`src/rtl/adder_subtractor_control.sv`:
```
// Operand-handshake controller for an external 8-bit add/subtract datapath.
// Optional signed-overflow flag is compiled in with `define OVERFLOW_DETECT_EN.
module adder_subtractor_control (
    input  logic       clk,
    input  logic       reset,
    input  logic       start,
    input  logic       op,
    input  logic [7:0] inbus,
    input  logic       in_valid,
    output logic       in_ready,
    output logic [7:0] dp_inbus_a,
    output logic [7:0] dp_inbus_b,
    output logic       dp_sub,
    output logic       dp_load,
    input  logic [7:0] dp_outbus,
    output logic [7:0] outbus,
    output logic       out_valid,
    input  logic       out_ready,
    output logic       busy
`ifdef OVERFLOW_DETECT_EN
    ,
    output logic       overflow
`endif
);

    typedef enum logic [2:0] {
        IDLE   = 3'd0,
        GET_A  = 3'd1,
        GET_B  = 3'd2,
        EXEC   = 3'd3,
        CAPT   = 3'd4,
        RESULT = 3'd5
    } state_t;

    state_t     r_state;
    state_t     w_state_next;
    logic [7:0] r_a;
    logic [7:0] r_b;
    logic       r_sub;
    logic [7:0] r_out;
    logic       w_xfer;

    assign w_xfer = in_valid && in_ready;

    always_comb begin
        w_state_next = r_state;
        in_ready     = 1'b0;
        dp_load      = 1'b0;
        out_valid    = 1'b0;
        busy         = 1'b1;
        case (r_state)
            IDLE: begin
                busy = 1'b0;
                if (start) w_state_next = GET_A;
            end
            GET_A: begin
                in_ready = 1'b1;
                if (in_valid) w_state_next = GET_B;
            end
            GET_B: begin
                in_ready = 1'b1;
                if (in_valid) w_state_next = EXEC;
            end
            EXEC: begin
                dp_load      = 1'b1;
                w_state_next = CAPT;
            end
            CAPT: begin
                w_state_next = RESULT;
            end
            RESULT: begin
                out_valid = 1'b1;
                if (out_ready) w_state_next = IDLE;
            end
            default: begin
                w_state_next = IDLE;
            end
        endcase
    end

    always_ff @(posedge clk) begin
        if (reset) begin
            r_state <= IDLE;
            r_a     <= 8'h00;
            r_b     <= 8'h00;
            r_sub   <= 1'b0;
            r_out   <= 8'h00;
        end else begin
            r_state <= w_state_next;
            if (r_state == IDLE && start) r_sub <= op;
            if (r_state == GET_A && w_xfer) r_a <= inbus;
            if (r_state == GET_B && w_xfer) r_b <= inbus;
            if (r_state == CAPT) r_out <= dp_outbus;
        end
    end

`ifdef OVERFLOW_DETECT_EN
    logic r_ovf;
    logic w_ovf_next;

    // Subtract overflows when operand signs differ, add when they match.
    always_comb begin
        w_ovf_next = 1'b0;
        if (r_sub) w_ovf_next = (r_a[7] != r_b[7]) && (dp_outbus[7] != r_a[7]);
        else       w_ovf_next = (r_a[7] == r_b[7]) && (dp_outbus[7] != r_a[7]);
    end

    always_ff @(posedge clk) begin
        if (reset)                r_ovf <= 1'b0;
        else if (r_state == CAPT) r_ovf <= w_ovf_next;
    end

    assign overflow = r_ovf;
`endif

    assign dp_inbus_a = r_a;
    assign dp_inbus_b = r_b;
    assign dp_sub     = r_sub;
    assign outbus     = r_out;

endmodule

```
`config.mk`:
```
export PLATFORM = ihp-sg13g2
export DESIGN_NAME = adder_subtractor_control
export DESIGN_NICKNAME = d
export VERILOG_FILES = /design/src/rtl/adder_subtractor_control.sv
export SDC_FILE = /design/constraint.sdc
export NUM_CORES = 1
export LEC_CHECK = 0
export BUFFER_PORTS_ARGS = -buffer_cell sg13g2_buf_2
export CORE_ASPECT_RATIO = 1.25
export CORE_MARGIN = 22
export CORE_UTILIZATION = 35
export CTS_BUF_LIST = sg13g2_buf_4 sg13g2_buf_8
export DETAILED_ROUTE_END_ITERATION = 8
export PLACE_DENSITY = 0.59
export SYNTH_ARGS = -nofsm -noshare
export SYNTH_HDL_FRONTEND = slang
export SYNTH_SLANG_ARGS = --single-unit
export TNS_END_PERCENT = 100
```
`constraint.sdc`:
```
create_clock -name clk -period 2 [get_ports clk]
set_input_delay 0.3 -clock clk [delete_from_list [all_inputs] [get_ports clk]]
set_output_delay 0.3 -clock clk [all_outputs]
set_load 0.03 [all_outputs]
```
After elaboration in Yosys (flattened, before gate mapping)
Index checks and enable logic that the tools add are counted.

cells by class
  equal/unequal tests = 9
  mux-type cells = 9
  reductions and logical operators = 7

operators by type and width
  cell                                                             count
  3-bit case mux with 6 select lines                               1
  3-bit two-way mux                                                4
  2-bit inequality test, second input constant                     4
  3-bit by 2-bit == test with 1-bit output, second input constant  2
  3-bit == test, second input constant                             2
  1-bit logical AND                                                4
  1-bit two-way mux                                                4
  4-bit AND reduction                                              1
  3-bit by 1-bit == test with 1-bit output, second input constant  1
  3-bit logical NOT                                                1
  2-bit OR reduction                                               1

word-level totals
  word-level logic and storage cells = 30
  output and inout bits = 29
  flip-flop bits (word level) = 28
  input bits = 22

Depth between registers and ports, before layout
Gate-level depths: netlist of run 1.

  word-level depth = 5
  mapped depth = 5
  mapped depth without buffers = 3

Least setup slack after synthesis of run 1
No wires, ideal clock.

  path type = register -> output
  from = reg r_state[1]
  to = out in_ready
  data required time = 1,700 ps
  data arrival time = 652 ps
  stages on the path, launching flop included = 5
  path buffers = 1
  setup slack = 1,048 ps
  cells stage by stage = dfrbpq_1 buf_16 nor2b_1 nor2_1 nor2_1

on the way
  longest elaborated chain between the ends = 3

ends and longest elaborated chain
  item                                                                                                  line  source
  start: declaration                                                                                    35    state_t r_state;
  start signal: assignment                                                                              89    r_state <= w_state_next;
  3-bit by 1-bit == test with 1-bit output or 3-bit by 2-bit == test with 1-bit output (tied branches)  51    case (r_state)
  2-bit OR reduction (no line) *                                                                        -
  1-bit two-way mux *                                                                                   51
  end: declaration                                                                                      10    output logic in_ready,

Every way passes the cells marked *; elsewhere a longest branch is shown, timed or not.

Worst setup path in the final report of run 1
Same ends and word-level chain as after synthesis.

==> flow_metrics.env, run 1 <==
export IMPL_status="completed"
export IMPL_clk_pin_slew_ns=0.05
export IMPL_wl_metal4_um=13
export IMPL_fin_tns_setup_ns=0
export IMPL_hold_class="input port to flip-flop"
export IMPL_reg2reg_slack_ns=0.88
export IMPL_hold_viol=0
export IMPL_final_nets=234
export IMPL_drc=0
export IMPL_syn_instance_count=129
export IMPL_instances_no_fill=210
export IMPL_wl_per_cell_um=23.4
export IMPL_rows=25
export IMPL_root_buffer="buf_4"
export IMPL_cp_common_cell="nor2_1"
export IMPL_cts_tree="built"
export IMPL_drv_cap=0
export IMPL_clock_sinks=28
export IMPL_antennaDiodeCount=0
export IMPL_r2r_start="r_state[2]"
export IMPL_setup_violations=0
export IMPL_crit_type="flip-flop to output port"
export IMPL_cts_resized=0
export IMPL_slowest_delay_ns=0.19
export IMPL_clkLatencyLatePin_ns=0.20
export IMPL_portBuffers=50
export IMPL_crit_start="r_state[1]"
export IMPL_ant_nets=0
export IMPL_drt_vias_per_instance=4.81
export IMPL_dp_cells=205
export IMPL_die_w_um=120
export IMPL_dr_pass1_iters=4
export IMPL_core_sq_um=7210
export IMPL_grt_start_max_net_pins=9
export IMPL_critical_path_endpoint="in_ready"
export IMPL_overflow=0
export IMPL_post_dp_hpwl_mm=4.08
export IMPL_fin_crit_ns=1.25
export IMPL_hold_depth=3
export IMPL_syn_area_per_cell_sq_um=19.8
export IMPL_grt_pass1_vias=1105
export IMPL_htreeDepth=2
export IMPL_r2r_cells=3
export IMPL_hold_buffers=0
export IMPL_synth_seq_cells=28
export IMPL_grt_usage_pct=4.17
export IMPL_wl_metal2_mm=2.52
export IMPL_routed_wl_mm=4.92
export IMPL_drive_gt1_share_pct=28.6
export IMPL_final_core_util_pct=44.6
export IMPL_cts_buffer_depth=2
export IMPL_fillers=458
export IMPL_path_cells="buf_1 > nor2b_1 > nor2_1 > nor2_1 > buf_2"
export IMPL_via_count=1010
export IMPL_synth_seq_area_share_pct=53.7
export IMPL_antenna_found_initial=0
export IMPL_grt_pass1_wl_mm=7.42
export IMPL_multi_input_comb_area_sq_um=1030
export IMPL_cts_buffers=5
export IMPL_p_leak_nw=262
export IMPL_drv_fanout=0
export IMPL_syn_to_final_growth_pct=25.8
export IMPL_cts_setup_buffers=0
export IMPL_critPathMaxFanout=8
export IMPL_cp_slowest_cell="dfrbpq_1"
export IMPL_reg2reg_to="dp_inbus_b[0]"
export IMPL_wl_metal3_mm=2.38
export IMPL_peakVddDrop_mv=1.85
export IMPL_dieArea_sq_um=16800
export IMPL_p_per_area_nw_per_um2=347
export IMPL_synth_distinct_cells=22
export IMPL_tapCellCount=0
export IMPL_arrival_ns=0.95
export IMPL_die_h_um=140
export IMPL_initialDrtViolationCount=31
export IMPL_period_share_pct=62.4
export IMPL_rsz0062_at_grt="false"
export IMPL_place_gp_congestion=0.552
export IMPL_fin_skew_ns=0.00157
export IMPL_maxSlewHeadroom_pct=80.1
export IMPL_yosys_warnings=1
export IMPL_endpoint_kind="output port"
export IMPL_start_util_pct=35.4
export IMPL_regArea_sq_um=1370
export IMPL_timing_fmax_ghz=0.802
export IMPL_syn_area_sq_um=2560
export IMPL_tightest_slew_ns=0.500
export IMPL_worstSetupStartpointType="flip-flop"
export IMPL_crit_required_ns=1.70
export IMPL_pin_count=51
export IMPL_slew_viol_final=0
==> metal layers <==
layer   part of all wire [%]  track usage [%]  vias to the layer above
Metal5                     0                0                        -
Metal4                  0.26                0                        0
Metal3                    48             6.85                        4
Metal2                    51             10.2                      429
Metal1                     -                -                      577
==> stage by stage <==
stage	hold WS [ns]	total power [mW]	setup slack [ns]	instance area, sq um
floorplan	0.344	0.888	1.05	2750
global placement	0.341	0.920	0.814	3140
detailed placement	0.355	0.922	0.809	3140
global route	0.267	1.16	0.637	3220
CTS	0.275	1.13	0.737	3220
finish	0.281	1.12	0.752	3220
==> how the worst min path moves through the flow <==
| stage | from | end | slack, ns |
|---|---|---|---|
| after floorplan | r_state[2] | r_state[1] | 0.34 |
| after global placement | dp_sub | dp_sub | 0.34 |
| after detailed placement | dp_sub | dp_sub | 0.35 |
| after CTS | op | dp_sub | 0.27 |
| final | op | dp_sub | 0.28 |
| after global routing | op | dp_sub | 0.27 |
==> area by class of cell <==
type,count,area share (%)
Sequential cell,28,42.6
Tie cell,28,6.32
Timing Repair Buffer,57,15.8
Multi-Input combinational cell,88,32.1
Inverter,4,0.846
Clock buffer,5,2.26
==> sequential cells by signal, indices dropped and copies added, names as in the netlist <==
name,cells
dp_inbus_a,8
outbus,8
r_state,3
dp_sub,1
dp_inbus_b,8
==> synth_stat cells <==
master    instances  share of area [%]
a21o_1            1               0.50
a21oi_1           4                1.4
a221oi_1          1               0.57
a22oi_1           1               0.42
and2_1            2               0.71
and3_1            1               0.50
buf_1             4                1.1
buf_16            1                1.8
buf_2             2               0.71
buf_8             1               0.92
dfrbpq_1         28                 54
inv_1             3               0.64
inv_4             1               0.43
mux2_1           24                 17
nand2b_1          1               0.35
nand3_1           2               0.71
nor2_1            4                1.1
nor2b_1          43                 15
nor2b_2           1               0.50
nor3_1            2               0.71
nor3_2            1               0.64
tiehi             1               0.28
==> cells in the final DEF, fill, tap and decap left out, types with 2 or more instances in the layout <==
master	n
buf_4	5
dfrbpq_1	28
nor3_1	2
a21oi_1	4
nand3_1	2
buf_2	52
nor2b_1	43
inv_1	3
tiehi	28
mux2_1	24
buf_1	5
and2_1	2
nor2_1	4
==> worst max-delay path: cells and delay by family (launching register included) <==
| family | cells | cell delay [ns] |
|---|---|---|
| buffers and inverters | 2 | 0.29 |
| DFF | 1 | 0.19 |
| and+or+nand+nor | 3 | 0.28 |
==> power by group <==
group | switching (mW) | internal (mW)
sequential | 0.00771 | 0.779
clock | 0.114 | 0.0925
combinational | 0.0661 | 0.0581
total | 0.188 | 0.930
==> cells by family (layout without fill, tap and decap cells) <==
family / count (synthesis) / in the layout / synth area share, %
muxes: 24 / 24 / 17.0
other: 1 / 28 / 0.284
buffers and inverters: 12 / 66 / 5.61
and+or+nand+nor: 57 / 57 / 20.5
DFF: 28 / 28 / 53.7
AOI/OAI and AO/OA: 7 / 7 / 2.91
Power figures use the tool's default switching activity.
==> inputs of run 2 (changes only) <==
PLACE_DENSITY = 0.61   (was 0.59)
clock period = 1.05 ns   (was 2 ns; I/O delays follow)
==> run 2 against run 1 <==
Against the previous run:
- first-iteration DRC count fell by 19%
- wire length fell by 1.6%
- sequential cell count did not move
- clock power rose by 92%
==> flow_metrics.env, run 2 (synthesis results as in run 1) <==
export IMPL_portBuffers=50
export IMPL_dieArea_sq_um=16800
export IMPL_p_comb_share_pct=11.9
export IMPL_final_nets=241
export IMPL_start_util_pct=35.4
export IMPL_fin_crit_ns=0.993
export IMPL_instances_no_fill=217
export IMPL_cts_buffers=5
export IMPL_tapCellCount=0
export IMPL_arrival_ns=0.84
export IMPL_rsz0062_at_grt="true"
export IMPL_htreeDepth=2
export IMPL_antenna_found_initial=0
export IMPL_final_cell_mix="buf_2 (52), nor2b_1 (41), tiehi (28)"
export IMPL_ant_nets=0
export IMPL_switching_share_pct=17.0
export IMPL_timing_fmax_ghz=1.01
export IMPL_p_leak_nw=260
export IMPL_drv_fanout=0
export IMPL_grt_pass1_wl_mm=7.36
export IMPL_routed_wl_mm=4.84
export IMPL_drive_gt1_share_pct=30.9
export IMPL_path_cells="nor3_2 > inv_1 > buf_2"
export IMPL_slew_viol_final=0
export IMPL_clkLatencyLatePin_ns=0.20
export IMPL_worstSetupStartpointType="flip-flop"
export IMPL_grt_pass1_vias=1121
export IMPL_clock_power_share_pct=18.5
export IMPL_pwr_share_seq_pct=69.7
export IMPL_whs_ns=0.130
export IMPL_cts_tree="built"
export IMPL_dr_pass1_iters=4
export IMPL_fin_skew_ns=0.00494
export IMPL_critPathMaxFanout=8
export IMPL_p_switching_mw=0.365
export IMPL_drc=0
export IMPL_intPower_mw=1.79
export IMPL_crit_type="flip-flop to output port"
export IMPL_slowest_delay_ns=0.28
export IMPL_fin_ws_ns=0.0566
export IMPL_status="completed"
export IMPL_syn_to_final_growth_pct=29.4
export IMPL_drt_vias_per_instance=4.72
export IMPL_die_w_um=120
export IMPL_clock_sinks=28
export IMPL_die_h_um=140
export IMPL_crit_buf_inv=2
export IMPL_cts_buffer_depth=2
export IMPL_pin_count=51
export IMPL_post_dp_hpwl_mm=3.80
export IMPL_dp_cells=210
export IMPL_hold_class="input port to flip-flop"
export IMPL_hold_viol=0
export IMPL_grt_usage_pct=4.12
export IMPL_wl_per_cell_um=22.3
export IMPL_clk_pin_slew_ns=0.05
export IMPL_antennaDiodeCount=0
export IMPL_pre_cts_slack_ns=0.0951
export IMPL_rows=25
export IMPL_layout_commonest_cell="buf_2"
export IMPL_overflow=0
export IMPL_fillers=448
export IMPL_critPathTopFamily="flip-flops"
export IMPL_initialDrtViolationCount=25
export IMPL_drv_cap=0
export IMPL_peakVddDrop_mv=4.42
export IMPL_core_sq_um=7210
export IMPL_endpoint_kind="output port"
export IMPL_p_per_area_nw_per_um2=650
export IMPL_tightest_slew_ns=0.210
export IMPL_power_mw=2.15
export IMPL_root_buffer="buf_4"
export IMPL_grt_start_max_net_pins=9
export IMPL_crit_required_ns=0.89
export IMPL_maxSlewHeadroom_pct=91.6
export IMPL_setup_violations=0
export IMPL_period_share_pct=94.6
export IMPL_via_count=1025
export IMPL_cp_slowest_cell="dfrbpq_1"
export IMPL_place_gp_congestion=0.522
[run 2: changes by cell type in the layout (fill, tap and decap cells not counted), sizes merged]
cell	delta
buf	+7
[run 2: metal layers]
| layer | wire length, um | part of all wire (%) | GRT usage [%] |
|---|---|---|---|
| Metal4 | 0 | 0 | 0 |
| Metal5 | 0 | 0 | 0 |
| Metal2 | 2560 | 53 | 10.3 |
| Metal3 | 2270 | 47 | 6.63 |
[run 2: stage by stage]
stage | area (sq um) | utilization (%) | TNS, ns
2_1_floorplan | 2750 | - | 0
3_3_place_gp | 3180 | 44.1 | 0
3_5_place_dp | 3180 | 44.1 | 0
4_1_cts | 3270 | 45.3 | 0
5_1_grt | 3310 | 45.9 | -0.00322
6_report | 3310 | 45.9 | 0
[run 2: layout make-up]
class	count	area, sq um	area share (%)
timing repair buffer	64	582	17.6
multi-input combinational	88	1050	31.7
clock buffer	5	72.6	2.19
sequential	28	1370	41.5
tie	28	203	6.14
inverter	4	27.2	0.823
[run 2: path summary, 6_finish.rpt]
path | slack (ns) | depth (start not counted) | endpoint | from
worst min register to register | 0.36 | 3 | dp_sub | dp_sub
worst max register to register | 0.11 | 4 | outbus[6] | r_state[2]
worst max-delay path | 0.06 | 3 | busy | r_state[2]
worst min-delay path | 0.13 | 3 | dp_sub | op
[run 2: repair_timing]
| item | CTS | global route |
|---|---|---|
| setup endpoints to repair | 2 | 2 |
| cloned | 0 | 0 |
| gates resized for setup | 3 | 6 |
| hold buffers | 0 | 0 |
| setup buffers | 0 | 2 |
[run 2: worst register-to-register path: cells and delay by family (launching register included)]
| family | cells | stage delay [ns] |
|---|---|---|
| simple gates | 1 | 0.10 |
| flops | 1 | 0.31 |
| buf+inv | 2 | 0.22 |
| mux | 1 | 0.18 |
[run 2: power by group through the flow]
stage	sequential [mW]	clock (mW)	combinational, mW
after floorplan	1.54	0	0.148
after global placement	1.52	0	0.242
after detailed placement	1.52	0	0.242
after CTS	1.50	0.416	0.246
after global routing	1.50	0.447	0.279
final	1.50	0.397	0.256
==> inputs of run 3 (changes only) <==
HOLD_SLACK_MARGIN = 0.15   (was unset)
==> run 3 against run 2 <==
Against the previous run:
- worst setup slack got worse by 0.00093 ns
- worst hold slack improved by 0.053 ns
- sequential power about the same
- via count increased by 0.39%
- die area unchanged
- design area increased by 0.99%
- clock power about the same
- first-iteration DRC count increased by 8.0%
- clock skew unchanged
- final cell count increased by 0.92%
- critical path depth unchanged
- sequential share of layout area decreased by 0.41 points
- largest power group unchanged
- highest routed layer unchanged
==> flow_metrics.env, run 3 (synthesis results as in run 1) <==
export IMPL_status="completed"
export IMPL_cts_buffer_depth=2
export IMPL_drc=0
export IMPL_cp_slowest_cell="dfrbpq_1"
export IMPL_p_switching_mw=0.366
export IMPL_cts_buffers=5
export IMPL_fin_crit_ns=0.994
export IMPL_drive_gt1_share_pct=30.6
export IMPL_intPower_mw=1.79
export IMPL_peakVddDrop_mv=3.19
export IMPL_drt_vias_per_instance=4.70
export IMPL_layout_commonest_cell="buf_2"
export IMPL_root_buffer="buf_4"
export IMPL_tapCellCount=0
export IMPL_switching_share_pct=17.0
export IMPL_setup_violations=0
export IMPL_die_w_um=120
export IMPL_arrival_ns=0.84
export IMPL_die_h_um=140
export IMPL_place_gp_congestion=0.522
export IMPL_tightest_slew_ns=0.210
export IMPL_slowest_delay_ns=0.28
export IMPL_drv_cap=0
export IMPL_clock_power_share_pct=18.4
export IMPL_fin_skew_ns=0.00494
export IMPL_worstSetupStartpointType="flip-flop"
export IMPL_via_count=1029
export IMPL_rsz0062_at_grt="true"
export IMPL_rows=25
export IMPL_grt_pass1_vias=1125
export IMPL_initialDrtViolationCount=27
export IMPL_slew_viol_final=0
export IMPL_ant_nets=0
export IMPL_wl_metal4_um=0
export IMPL_syn_to_final_growth_pct=30.7
export IMPL_hold_viol=0
export IMPL_path_cells="nor3_2 > inv_1 > buf_2"
export IMPL_pre_cts_slack_ns=0.0951
export IMPL_core_sq_um=7210
export IMPL_antennaDiodeCount=0
export IMPL_cts_tree="built"
export IMPL_fin_tns_setup_ns=0
export IMPL_crit_type="flip-flop to output port"
export IMPL_clkLatencyLatePin_ns=0.20
export IMPL_grt_pass1_wl_mm=7.44
export IMPL_critPathMaxFanout=8
export IMPL_final_cell_mix="buf_2 (52), nor2b_1 (41), tiehi (28)"
export IMPL_maxSlewHeadroom_pct=91.6
export IMPL_post_dp_hpwl_mm=3.80
export IMPL_p_comb_share_pct=12.1
export IMPL_critPathTopFamily="flip-flops"
export IMPL_final_nets=243
export IMPL_antenna_found_initial=0
export IMPL_endpoint_kind="output port"
export IMPL_drv_fanout=0
export IMPL_pin_count=51
export IMPL_crit_required_ns=0.89
export IMPL_grt_start_max_net_pins=9
export IMPL_start_util_pct=35.4
export IMPL_htreeDepth=2
export IMPL_grt_usage_pct=4.17
export IMPL_wl_per_cell_um=22.3
export IMPL_pwr_share_seq_pct=69.5
export IMPL_clock_sinks=28
export IMPL_wl_metal3_mm=2.27
export IMPL_portBuffers=50
export IMPL_crit_buf_inv=2
export IMPL_routed_wl_mm=4.88
export IMPL_dr_pass1_iters=4
export IMPL_p_per_area_nw_per_um2=646
export IMPL_top_layer_used="Metal3"
export IMPL_power_mw=2.16
export IMPL_period_share_pct=94.7
export IMPL_clk_pin_slew_ns=0.05
export IMPL_hold_class="input port to flip-flop"
export IMPL_wl_metal2_mm=2.61
export IMPL_fin_ws_ns=0.0557
export IMPL_timing_fmax_ghz=1.01
export IMPL_dieArea_sq_um=16800
export IMPL_p_leak_nw=259
export IMPL_overflow=0
==> run 3: timing repair <==
| item | in CTS | in global routing |
|---|---|---|
| endpoints found under the hold margin | 1 | 0 |
| resized for setup | 3 | 6 |
| hold buffers | 2 | 0 |
| setup buffers | 0 | 2 |
| gates cloned | 0 | 0 |
| pin swaps | 0 | 0 |
| setup endpoints to repair | 2 | 2 |
==> run 3: power by group through the flow <==
stage	clock [mW]	combinational, mW	sequential [mW]
2_1_floorplan	0	0.148	1.54
3_3_place_gp	0	0.242	1.52
3_5_place_dp	0	0.242	1.52
4_1_cts	0.416	0.251	1.50
5_1_grt	0.447	0.284	1.50
6_report	0.397	0.261	1.50
==> run 3: worst reg2reg max path, stage by stage, from the launching register on <==
cell      delay (ns)
dfrbpq_1        0.31
inv_4           0.06
nor3_2          0.10
buf_2           0.16
mux2_1          0.18
==> run 3: stage by stage <==
stage | util [%] | instances | instance area [sq um] | hold slack [ns]
2_1_floorplan | - | 156 | 2750 | 0.267
3_3_place_gp | 44.1 | 210 | 3180 | 0.337
3_5_place_dp | 44.1 | 210 | 3180 | 0.336
4_1_cts | 45.8 | 217 | 3300 | 0.172
5_1_grt | 46.3 | 219 | 3340 | 0.186
6_report | 46.3 | 219 | 3340 | 0.183
==> run 3: area by class of cell <==
type / instances / area [sq um]
timing repair buffer: 66 / 615
sequential: 28 / 1370
multi-input combinational: 88 / 1050
clock buffer: 5 / 72.6
fill: 444 / 3870
inverter: 4 / 27.2
tie: 28 / 203
==> run 3: final timing paths <==
kind	slack, ns	cells after the start	from	endpoint
worst max-delay path	0.06	3	r_state[2]	busy
worst max register to register	0.11	4	r_state[2]	outbus[6]
worst min register to register	0.36	3	dp_sub	dp_sub
worst min-delay path	0.18	3	in_valid	r_state[1]
==> run 3: layer usage <==
metal | GRT usage, % | vias to the layer above
Metal1 | - | 598
Metal2 | 10.5 | 431
Metal3 | 6.63 | 0
Metal4 | 0 | 0
Metal5 | 0 | -
